`src/rtl/subtree_rr_arbiter.sv`:
```
// Round-robin arbiter sharing one downstream resource among the leaf instances of a sub-tree.
// Grants are held until done, request drop, or a bounded hold time, followed by one dead cycle.
module subtree_rr_arbiter #(
    parameter int N_REQ    = 5,
    parameter int MAX_HOLD = 16
) (
    input  logic                     clk,
    input  logic                     rst_n,
    input  logic [N_REQ-1:0]         req,
    input  logic [N_REQ-1:0]         done,
    output logic [N_REQ-1:0]         gnt,
    output logic [$clog2(N_REQ)-1:0] gnt_id,
    output logic                     busy,
    output logic                     timeout
);

    localparam int ID_W  = $clog2(N_REQ);
    localparam int CNT_W = $clog2(MAX_HOLD);
    localparam logic [CNT_W-1:0] HOLD_LAST = CNT_W'(MAX_HOLD - 1);
    localparam logic [ID_W-1:0]  ID_LAST   = ID_W'(N_REQ - 1);
    localparam logic [N_REQ-1:0] ONE_HOT0  = N_REQ'(1);

    typedef enum logic [1:0] {
        IDLE,
        GRANT,
        GAP
    } state_t;

    state_t            state, state_nxt;
    logic [ID_W-1:0]   ptr, ptr_nxt;
    logic [CNT_W-1:0]  hold_cnt, hold_nxt;
    logic [N_REQ-1:0]  gnt_nxt;
    logic [ID_W-1:0]   id_nxt;
    logic              busy_nxt;
    logic              timeout_nxt;
    logic              pick_valid;
    logic [ID_W-1:0]   pick_id;
    logic              release_grant;

    function automatic logic [ID_W-1:0] wrap_idx(input logic [ID_W-1:0] base, input int offset);
        int sum;
        sum = (int'(base) + offset) % N_REQ;
        return ID_W'(sum);
    endfunction

    // Walk from the highest offset down so the lowest offset from ptr wins.
    always_comb begin
        pick_valid = 1'b0;
        pick_id    = '0;
        for (int i = N_REQ - 1; i >= 0; i--) begin
            if (req[wrap_idx(ptr, i)]) begin
                pick_valid = 1'b1;
                pick_id    = wrap_idx(ptr, i);
            end
        end
    end

    // NOTE: every output of this block gets a default first, so no path can leave one unassigned and infer a latch.
    always_comb begin
        state_nxt     = state;
        ptr_nxt       = ptr;
        hold_nxt      = hold_cnt;
        gnt_nxt       = gnt;
        id_nxt        = gnt_id;
        busy_nxt      = busy;
        timeout_nxt   = 1'b0;
        release_grant = done[gnt_id] || !req[gnt_id];

        case (state)
            IDLE: begin
                if (pick_valid) begin
                    state_nxt = GRANT;
                    gnt_nxt   = ONE_HOT0 << pick_id;
                    id_nxt    = pick_id;
                    busy_nxt  = 1'b1;
                    hold_nxt  = '0;
                end
            end
            GRANT: begin
                // A voluntary release on the last allowed cycle is not a timeout.
                if (release_grant || hold_cnt == HOLD_LAST) begin
                    state_nxt   = GAP;
                    gnt_nxt     = '0;
                    id_nxt      = '0;
                    busy_nxt    = 1'b0;
                    hold_nxt    = '0;
                    ptr_nxt     = (gnt_id == ID_LAST) ? '0 : gnt_id + ID_W'(1);
                    timeout_nxt = !release_grant;
                end else begin
                    hold_nxt = hold_cnt + CNT_W'(1);
                end
            end
            GAP:     state_nxt = IDLE;
            default: state_nxt = IDLE;
        endcase
    end

    // NOTE: sequential state uses non-blocking assignments so all registers update together at the edge.
    always_ff @(posedge clk or negedge rst_n) begin
        if (!rst_n) begin
            state    <= IDLE;
            ptr      <= '0;
            hold_cnt <= '0;
            gnt      <= '0;
            gnt_id   <= '0;
            busy     <= 1'b0;
            timeout  <= 1'b0;
        end else begin
            state    <= state_nxt;
            ptr      <= ptr_nxt;
            hold_cnt <= hold_nxt;
            gnt      <= gnt_nxt;
            gnt_id   <= id_nxt;
            busy     <= busy_nxt;
            timeout  <= timeout_nxt;
        end
    end

endmodule

```
`config.mk`:
```
export PLATFORM = asap7
export DESIGN_NAME = subtree_rr_arbiter
export DESIGN_NICKNAME = d
export VERILOG_FILES = /design/src/rtl/subtree_rr_arbiter.sv
export SDC_FILE = /design/constraint.sdc
export NUM_CORES = 1
export LEC_CHECK = 0
export ABC_AREA = 1
export BUFFER_PORTS_ARGS = -buffer_cell BUFx4_ASAP7_75t_R
export CORE_MARGIN = 1.5
export CORE_UTILIZATION = 35
export CORNER = BC
export CTS_BUF_LIST = BUFx4_ASAP7_75t_R
export DETAILED_ROUTE_END_ITERATION = 8
export PLACE_DENSITY = 0.6
export SYNTH_ARGS = -nofsm -noshare
export SYNTH_HDL_FRONTEND = slang
export SYNTH_SLANG_ARGS = --single-unit
```
`constraint.sdc`:
```
# times in ps, capacitances in fF
create_clock -name clk -period 290 [get_ports clk]
set_input_delay 58 -clock clk [delete_from_list [all_inputs] [get_ports clk]]
set_output_delay 58 -clock clk [all_outputs]
set_load 0.5 [all_outputs]
```
==> results of run 1 <==
## repair_timing
| item | in CTS | in global routing |
|---|---|---|
| setup buffers | 0 | 11 |
| hold buffers | 0 | 0 |
| endpoints found under the hold margin | 0 | 0 |
| gates resized for setup | 0 | 2 |
| endpoints found under the setup margin | 0 | 6 |
## sequential cells by signal, summed over array words and instances, names as in the netlist
name and count:
timeout 1, gnt_id 2, state 2, hold_cnt 4, gnt 5, busy 1
ptr 3
## logic make-up (layout without fill, tap and decap cells)
group / count (synthesis) / after routing / synth area share
AND/OR/NAND/NOR: 86 / 86 / 0.293
XOR/XNOR: 6 / 6 / 0.0369
AO/OA/AOI/OAI: 73 / 73 / 0.303
other: 1 / 18 / 0.00160
flip-flops: 18 / 18 / 0.250
buffers and inverters: 54 / 93 / 0.115
## critical path: stages, from the launching register on
cell,delay [ps]
DFFASRHQNx1,50
BUFx6f,22
NOR2x1,12
NAND2x1,11
OAI21x1,19
BUFx3,19
AOI21x1,9
NAND2x1,8
NAND2x1,14
AOI21x1,13
BUFx3,19
OAI21x1,10
OAI21x1,10
AOI21x1,19
NAND2x1,15
OAI21x1,11
## stage by stage
| stage | setup WS [ps] | instance area (um^2) | cells | hold WS (ps) | util |
|---|---|---|---|---|---|
| global placement | 7.71 | 32.1 | 343 | 39.7 | 0.422 |
| floorplan | 25.5 | 28.0 | 255 | 37.0 | - |
| finish | 13.6 | 33.6 | 358 | 21.5 | 0.442 |
| global route | 0.276 | 33.6 | 358 | 23.0 | 0.442 |
| detailed placement | 7.01 | 32.1 | 343 | 39.8 | 0.422 |
| CTS | 4.22 | 32.5 | 347 | 22.5 | 0.427 |
## final cells by class
class | count | area (um^2)
timing repair buffer | 43 | 4.24
tap | 64 | 1.87
multi-input combinational | 165 | 17.3
tie | 18 | 0.787
inverter | 46 | 2.17
clock inverter | 1 | 0.0583
fill | 434 | 42.5
clock buffer | 3 | 0.306
sequential | 18 | 6.82
## Yosys cell counts (3+ instances only)
library cell / count / area share
AO21x1: 12 / 0.038
DFFASRHQNx1: 18 / 0.25
NOR2x2: 3 / 0.016
NOR2x1: 32 / 0.10
AND3x1: 12 / 0.038
AOI21x1: 18 / 0.077
BUFx6f: 3 / 0.016
NAND2x1: 26 / 0.083
BUFx2: 4 / 0.011
INVx1: 40 / 0.064
OAI21x1: 35 / 0.15
INVx2: 3 / 0.0064
AND2x2: 7 / 0.022
## worst max path at each step
stage | start | end | slack [ps]
global placement | ptr[1] | gnt[1] | 8
CTS | ptr[1] | gnt[1] | 4
global route | ptr[0] | gnt_id[0] | 0.3
detailed placement | ptr[1] | gnt[1] | 7
finish | ptr[2] | gnt[1] | 14
floorplan | ptr[2] | gnt[4] | 26
## layer usage
| metal | GRT usage | routed length [um] | up-vias |
|---|---|---|---|
| M7 | 0 | 0 | - |
| M6 | 0 | 0 | 0 |
| M5 | 0.00954 | 10 | 0 |
| M4 | 0.0136 | 44 | 15 |
| M3 | 0.0962 | 264 | 71 |
| M2 | 0.112 | 226 | 1128 |
| M1 | - | - | 844 |
==> summary.txt, run 1 <==
Floorplanning
  – Initial core utilization: 0.359
  – Die X: 11.8 um
  – I/O Pins: 22
  – Row Count: 32
  – CORE AREA: 76.0 um^2
  – Die H: 11.8 um
  – Die area: 140 um^2

Timing
  – Final count of pins violating max slew: 0
  – Period utilization: 0.953
  – Worst Max-Slew Pin Slew: 64.9 ps
  – Tmin final: 276 ps
  – Finish-stage setup viols: 0
  – RSZ-0062 raised after global routing: no
  – Final Hold Fails: 0
  – Post-Route Setup TNS: 0 ps
  – F_max: 3620 MHz
  – Clock skew: 1.66 ps
  – Max-slew headroom: 0.797

CTS
  – Reg clk slew, reported paths: 16 ps
  – Clock sink total: 18
  – Worst-skew pair later-pin latency: 39 ps
  – H-tree levels: 1
  – CTS buffer count: 3
  – Root Buffer: BUFx4
  – CTS tree: done
  – CTS Buffer Depth: 2

Synthesis
  – Synthesized cell area: 27.3 um^2
  – Most used flip-flop cell after synthesis: DFFASRHQNx1
  – Netlist cell types: 32
  – Cells after Synth: 238
  – Post-synthesis async set-or-reset flop share: 1.00
  – Register area share after synthesis: 0.250
  – Yosys warns: 1
  – Seq cells post-synth: 18
  – Avg Inst Size Synth: 0.115 um^2

Layout
  – Most common cell after layout, fill and taps aside: INVx1
  – Area growth, synth to finish: 23.1%
  – Most frequent cells in the layout: INVx1, OAI21x1, NOR2x1
  – Diodes inserted: 0
  – Share of layout cells above drive strength 1: 0.252
  – Nets@finish: 307

Setup path
  – Worst setup EP type: register
  – CP Launch Type: register
  – R2R depth: 15
  – Critical path class: register to register
  – Crit path DAT: 302 ps
  – RR Startpoint: ptr[2]
  – Critical-path maximum fanout: 10
  – Setup slack, reg-to-reg: 14 ps
  – Reg2reg end: gnt[1]
  – WP data required: 316 ps

Route
  – DRC Markers: 0
  – Routed wire length: 546 um
  – Wire per inst: 1.53 um
  – Drt initial violations: 25
  – Vias/cell: 5.75
  – Routed via count: 2058
  – Initial DRT Pass Iterations: 3
  – Antenna viol nets, final: 0

Placed design
  – Final GP Congestion: 0.566
  – Dpl hpwl: 457 um
  – IO buf count: 21

Hold path
  – Class of the worst hold path: input port to asynchronous set/reset pin

Global route
  – Gr ovfl total: 0
  – First-pass GRT wire length: 878 um
  – Vias in the first global route: 1932
  – Largest net degree at the start of global routing: 19
  – Overall routing resource usage: 0.0477

Run status
  – Outcome: completed

Job
  – Max-Cap Viols: 0
Power of run 1 is not shown: default switching activity piles up to over one toggle a cycle in this logic, so the estimate is an artifact.
==> inputs of run 2 (changes only) <==
Settings changed: GPL_TIMING_DRIVEN from default to 1, MAX_ROUTING_LAYER from default to M5.
==> run 2 against run 1 <==
Against the previous run:
- register-to-register slack got worse by 2 ps
- maximum frequency fell by 0.74%
- non-clock buffer count fell by 6
- worst setup slack got worse by 2.1 ps
- global-route usage rose by 1.4 points
- flip-flop and latch count did not move
- critical path depth fell by 1
- critical endpoint is now gnt_id[0]
- sequential share of layout area rose by 0.32 points
- via count rose by 0.97%
- final cell count fell by 1.7%
==> summary.txt, run 2 (same netlist as run 1, synthesis figures left out) <==
Placed design
  – IO buf count: 21 (unchanged)
  – Final GP Congestion: 0.602 (+6.3%)
  – Placed Area: 32.1 um^2 (unchanged)
  – Placed Instances: 343 (unchanged)
  – Dpl hpwl: 454 um (-0.68%)

Setup path
  – Crit path DAT: 312 ps (+10 ps)
  – RR Startpoint: ptr[0]
  – Critical-path maximum fanout: 4 (-6)
  – Reg2reg end: gnt_id[0]
  – Setup slack, reg-to-reg: 12 ps (-2 ps)
  – Critical path class: register to register
  – Worst setup EP type: register
  – R2R depth: 14 (-1)
  – CP Launch Type: register
  – WP data required: 324 ps (+8 ps)

Layout
  – Final std cells w/o fill: 352 (-1.7%)
  – Largest reg by FF count: gnt
  – Final instance area: 33.1 um^2 (-1.6%)
  – Register cell area after layout: 6.82 um^2 (unchanged)
  – Most frequent cells in the layout: INVx1, OAI21x1, NOR2x1
  – Fill cell count: 436 (+0.46%)
  – Footprint of the multi-input gates: 17.3 um^2 (unchanged)
  – Biggest regs: gnt (5), hold_cnt (4), ptr (3)
  – Nets@finish: 301 (-2.0%)
  – Share of layout cells above drive strength 1: 0.236 (-0.0156)
  – Max reg flops: 5 (unchanged)
  – Most common cell after layout, fill and taps aside: INVx1
  – Area growth, synth to finish: 21.2%
  – Diodes inserted: 0 (unchanged)

CTS
  – CTS tree: done
  – Worst-skew pair later-pin latency: 38 ps (about the same)
  – H-tree levels: 1 (unchanged)
  – CTS Hold Bufs: 0 (unchanged)
  – Reg clk slew, reported paths: 16 ps (about the same)
  – Root Buffer: BUFx4
  – CTS buffer count: 3 (unchanged)
  – Clock sink total: 18 (unchanged)
  – CTS Buffer Depth: 2 (unchanged)

Timing
  – Clock skew: 1.47 ps (-0.191 ps)
  – Period utilization: 0.960 (+0.00707)
  – F_max: 3590 MHz (-0.74%)
  – Tmin final: 278 ps (+2.05 ps)
  – Final Hold Fails: 0 (unchanged)
  – RSZ-0062 raised after global routing: yes
  – Worst Max-Slew Pin Slew: 66.3 ps (+1.38 ps)
  – Max-slew headroom: 0.793 (-0.00432)
  – Finish-stage setup viols: 0 (unchanged)
  – Final count of pins violating max slew: 0 (unchanged)

Route
  – Antenna viol nets, final: 0 (unchanged)
  – DRC Markers: 0 (unchanged)
  – M3 routed WL: 259 um (-1.9%)
  – M4 WL: 36 um (-18%)
  – Initial DRT Pass Iterations: 4 (+1)
  – WL M2: 225 um (-0.44%)
  – Routed via count: 2078 (+0.97%)
  – Wire per inst: 1.52 um (-0.34%)
  – Drt initial violations: 16 (-36%)
  – Routed wire length: 535 um (-2.0%)
  – Vias/cell: 5.90 (+2.7%)

Run status
  – Outcome: completed

Global route
  – Overall routing resource usage: 0.0619 (+0.0141)
  – First-pass GRT wire length: 873 um (-0.57%)
  – Gr ovfl total: 0 (unchanged)
  – Vias in the first global route: 1920 (-0.62%)
  – Largest net degree at the start of global routing: 19 (unchanged)

Floorplanning
  – Initial core utilization: 0.359 (unchanged)
  – Row Count: 32 (unchanged)
  – Die X: 11.8 um (unchanged)
  – Die H: 11.8 um (unchanged)
  – CORE AREA: 76.0 um^2 (unchanged)
  – Die area: 140 um^2 (unchanged)
  – I/O Pins: 22 (unchanged)

Hold path
  – Class of the worst hold path: input port to asynchronous set/reset pin

Job
  – Max-Cap Viols: 0 (unchanged)
-- run 2: cell count changes in the layout (fill, tap and decap cells not counted) --
cell / previous run / this run
BUFx3: 19 / 13
-- run 2: timing repair --
item | in CTS | in global routing
setup endpoints to repair | 0 | 6
setup buffers | 0 | 5
gates resized for setup | 0 | 2
-- run 2: critical path, stage by stage (launching register included) --
cell and delay (ps):
DFFASRHQNx1 51, BUFx3 22, XOR2x1 21, OAI21x1 24, BUFx3 19, AOI21x1 7, NAND2x1 11, NAND2x1 11
AOI21x1 16, BUFx3 19, OAI21x1 8, OAI21x1 12, AOI21x1 18, NAND2x1 21, OAI21x1 11
-- run 2: through the flow --
| stage | util | TNS, ps | hold WS, ps | setup WS (ps) |
|---|---|---|---|---|
| floorplan | - | 0 | 37.0 | 25.5 |
| global placement | 0.422 | 0 | 39.8 | 7.62 |
| detailed placement | 0.422 | 0 | 39.6 | 6.63 |
| CTS | 0.427 | 0 | 22.7 | 3.43 |
| global route | 0.435 | -0.585 | 23.2 | -0.342 |
| finish | 0.435 | 0 | 21.6 | 11.6 |
-- run 2: area by class of cell --
type,instances,area share
Timing Repair Buffer,37,0.112
Sequential cell,18,0.206
Tap cell,64,0.0565
Clock buffer,3,0.00926
Clock inverter,1,0.00176
Inverter,46,0.0657
Multi-Input combinational cell,165,0.524
Tie cell,18,0.0238
-- run 2: routing by layer --
metal	track usage	share of wire
M2	0.113	0.42
M3	0.0938	0.48
M4	0.0119	0.067
M5	0.0122	0.026
M6	-	0
M7	-	0
-- run 2: how the worst max path moves through the flow --
stage | startpoint | to | slack (ps)
2_1_floorplan | ptr[2] | gnt[4] | 26
3_3_place_gp | ptr[1] | gnt[1] | 8
3_5_place_dp | ptr[1] | gnt[1] | 7
4_1_cts | ptr[1] | gnt[1] | 3
5_1_grt | ptr[1] | gnt[1] | -0.3
6_report | ptr[0] | gnt_id[0] | 12
Power of run 2 is left out for the same reason.
==> inputs of run 3 (changes only) <==
Settings changed: CAP_MARGIN from default to 20, PLACE_DENSITY 0.6 to 0.62.
Clock period 290 ps to 232 ps, I/O delays scaled along.
==> run 3 against run 2 <==
Against the previous run:
- worst setup slack worse by 42 ps
- the flow now finishes with violations (setup timing)
- final cell count is 15% higher
- highest routed layer unchanged
- sequential share of layout area is 2.9 points lower
- flip-flop and latch count stayed put
==> summary.txt, run 3 (same netlist as run 1, synthesis figures left out) <==
CTS
  – CTS Buffer Depth: 2 (unchanged)
  – Worst-skew pair later-pin latency: 38 ps (about the same)
  – Clock sink total: 18 (unchanged)
  – CTS buffer count: 3 (unchanged)
  – Reg clk slew, reported paths: 16 ps (about the same)
  – CTS tree: done
  – H-tree levels: 1 (unchanged)
  – CTS Hold Bufs: 0 (unchanged)
  – Root Buffer: BUFx4

Global route
  – Largest net degree at the start of global routing: 19 (unchanged)
  – Vias in the first global route: 2189 (+14%)
  – Gr ovfl total: 0 (unchanged)
  – First-pass GRT wire length: 978 um (+12%)
  – Overall routing resource usage: 0.0696 (+0.00778)

Setup path
  – WP data required: 258 ps (-66 ps)
  – Reg2reg end: gnt[3]
  – Critical path class: register to register
  – Critical-path maximum fanout: 6 (+2)
  – R2R depth: 14 (unchanged)
  – Worst Setup SP: ptr[2]
  – CP Launch Type: register
  – RR Startpoint: ptr[2]
  – Crit path DAT: 288 ps (-24 ps)
  – Worst setup EP type: register
  – Setup slack, reg-to-reg: -31 ps (-42 ps)
  – CP endpoint: gnt[3]

Timing
  – F_max: 3810 MHz (+6.0%)
  – Hold WS: 10.4 ps (-11.2 ps)
  – Final Hold Fails: 0 (unchanged)
  – Finish-stage setup viols: 13 (+13)
  – Final count of pins violating max slew: 0 (unchanged)
  – Max-slew headroom: 0.837 (+0.0444)
  – Tmin final: 263 ps (-15.9 ps)
  – RSZ-0062 raised after global routing: yes
  – PnR worst setup slack: -30.5 ps (-42.1 ps)
  – Worst Max-Slew Pin Slew: 52.1 ps (-14.2 ps)
  – Clock skew: 1.61 ps (+0.139 ps)
  – Post-Route Setup TNS: -297 ps (-297 ps)
  – Period utilization: 1.13 (+0.172)

Layout
  – Most common cell after layout, fill and taps aside: BUFx3
  – Area growth, synth to finish: 40.9%
  – Biggest regs: gnt (5), hold_cnt (4), ptr (3)
  – Most frequent cells in the layout: BUFx3, INVx1, OAI21x1
  – Diodes inserted: 0 (unchanged)
  – Share of layout cells above drive strength 1: 0.371 (+0.135)
  – Max reg flops: 5 (unchanged)
  – Largest reg by FF count: gnt
  – Nets@finish: 355 (+18%)

Placed design
  – IO buf count: 21 (unchanged)
  – Dpl hpwl: 499 um (+10%)
  – Final GP Congestion: 0.639 (+6.2%)

Floorplanning
  – Row Count: 32 (unchanged)
  – Die H: 11.8 um (unchanged)
  – Die area: 140 um^2 (unchanged)
  – I/O Pins: 22 (unchanged)
  – Initial core utilization: 0.359 (unchanged)
  – CORE AREA: 76.0 um^2 (unchanged)
  – Die X: 11.8 um (unchanged)

Route
  – Wire per inst: 1.45 um (-4.9%)
  – Vias/cell: 5.64 (-4.5%)
  – Routed via count: 2288 (+10%)
  – Initial DRT Pass Iterations: 2 (-2)
  – Antenna viol nets, final: 0 (unchanged)
  – Drt initial violations: 5 (-11)
  – M4 WL: 34 um (-5.6%)
  – DRC Markers: 0 (unchanged)
  – WL M2: 235 um (+4.4%)
  – M3 routed WL: 299 um (+15%)
  – Routed wire length: 587 um (+9.7%)

Hold path
  – Class of the worst hold path: input port to asynchronous set/reset pin

Run status
  – Failing checks: setup timing
  – Outcome: finished with violations

Job
  – Max-Cap Viols: 0 (unchanged)
==> run 3: changes by cell type in the layout (fill, tap and decap cells not counted), sizes merged <==
cell	before	now
BUF	40	94
==> run 3: timing repair <==
| item | 4_1_cts | 5_1_grt |
|---|---|---|
| gates resized for setup | 0 | 4 |
| pin swaps | 13 | 11 |
| setup endpoints to repair | 13 | 13 |
| setup buffers | 10 | 3 |
| hold endpoints to repair | 0 | 0 |
==> run 3: layout make-up <==
class | count | area (um^2)
fillers | 419 | 37.6
flip-flops and latches | 18 | 6.82
inverters | 46 | 2.17
repair buffers | 91 | 8.73
well taps | 64 | 1.87
tie cells | 18 | 0.787
clock buffers | 3 | 0.306
clock inverters | 1 | 0.0583
multi-input cells | 165 | 17.7
==> run 3: how the worst min path moves through the flow <==
stage          slack, ps     end  depth (start not counted)
2_1_floorplan         29    busy                          0
3_3_place_gp          38    busy                          1
3_5_place_dp          39    busy                          1
4_1_cts               11  ptr[1]                          1
5_1_grt               11  ptr[1]                          1
6_report              10  ptr[1]                          1
==> run 3: routing by layer <==
layer	vias up	share of wire	global-route usage
M1	939	-	-
M2	1237	0.40	0.124
M3	96	0.51	0.112
M4	16	0.058	0.00897
M5	0	0.029	0.0125
M6	0	0	-
M7	-	0	-
==> run 3: worst max-delay path, cell delays in order, from the launching register on <==
cell and delay [ps]:
DFFASRHQNx1 50, BUFx3 19, XOR2x1 21, BUFx6f 18, AO21x1 17, AOI21x1 12
NOR2x1 12, OAI21x1 13, INVx2 12, BUFx6f 15, OAI21x1 6, OAI21x1 9
AOI21x1 20, INVx1 12, OAI21x1 10
==> run 3: through the flow <==
stage | util | instances | instance area, um^2 | setup slack (ps)
floorplan | - | 255 | 28.2 | -29.9
global placement | 0.482 | 389 | 36.6 | -30.7
detailed placement | 0.482 | 389 | 36.6 | -32.7
CTS | 0.498 | 403 | 37.9 | -30.1
global route | 0.505 | 406 | 38.4 | -38.6
finish | 0.505 | 406 | 38.4 | -30.5
Power of run 3 is left out for the same reason.
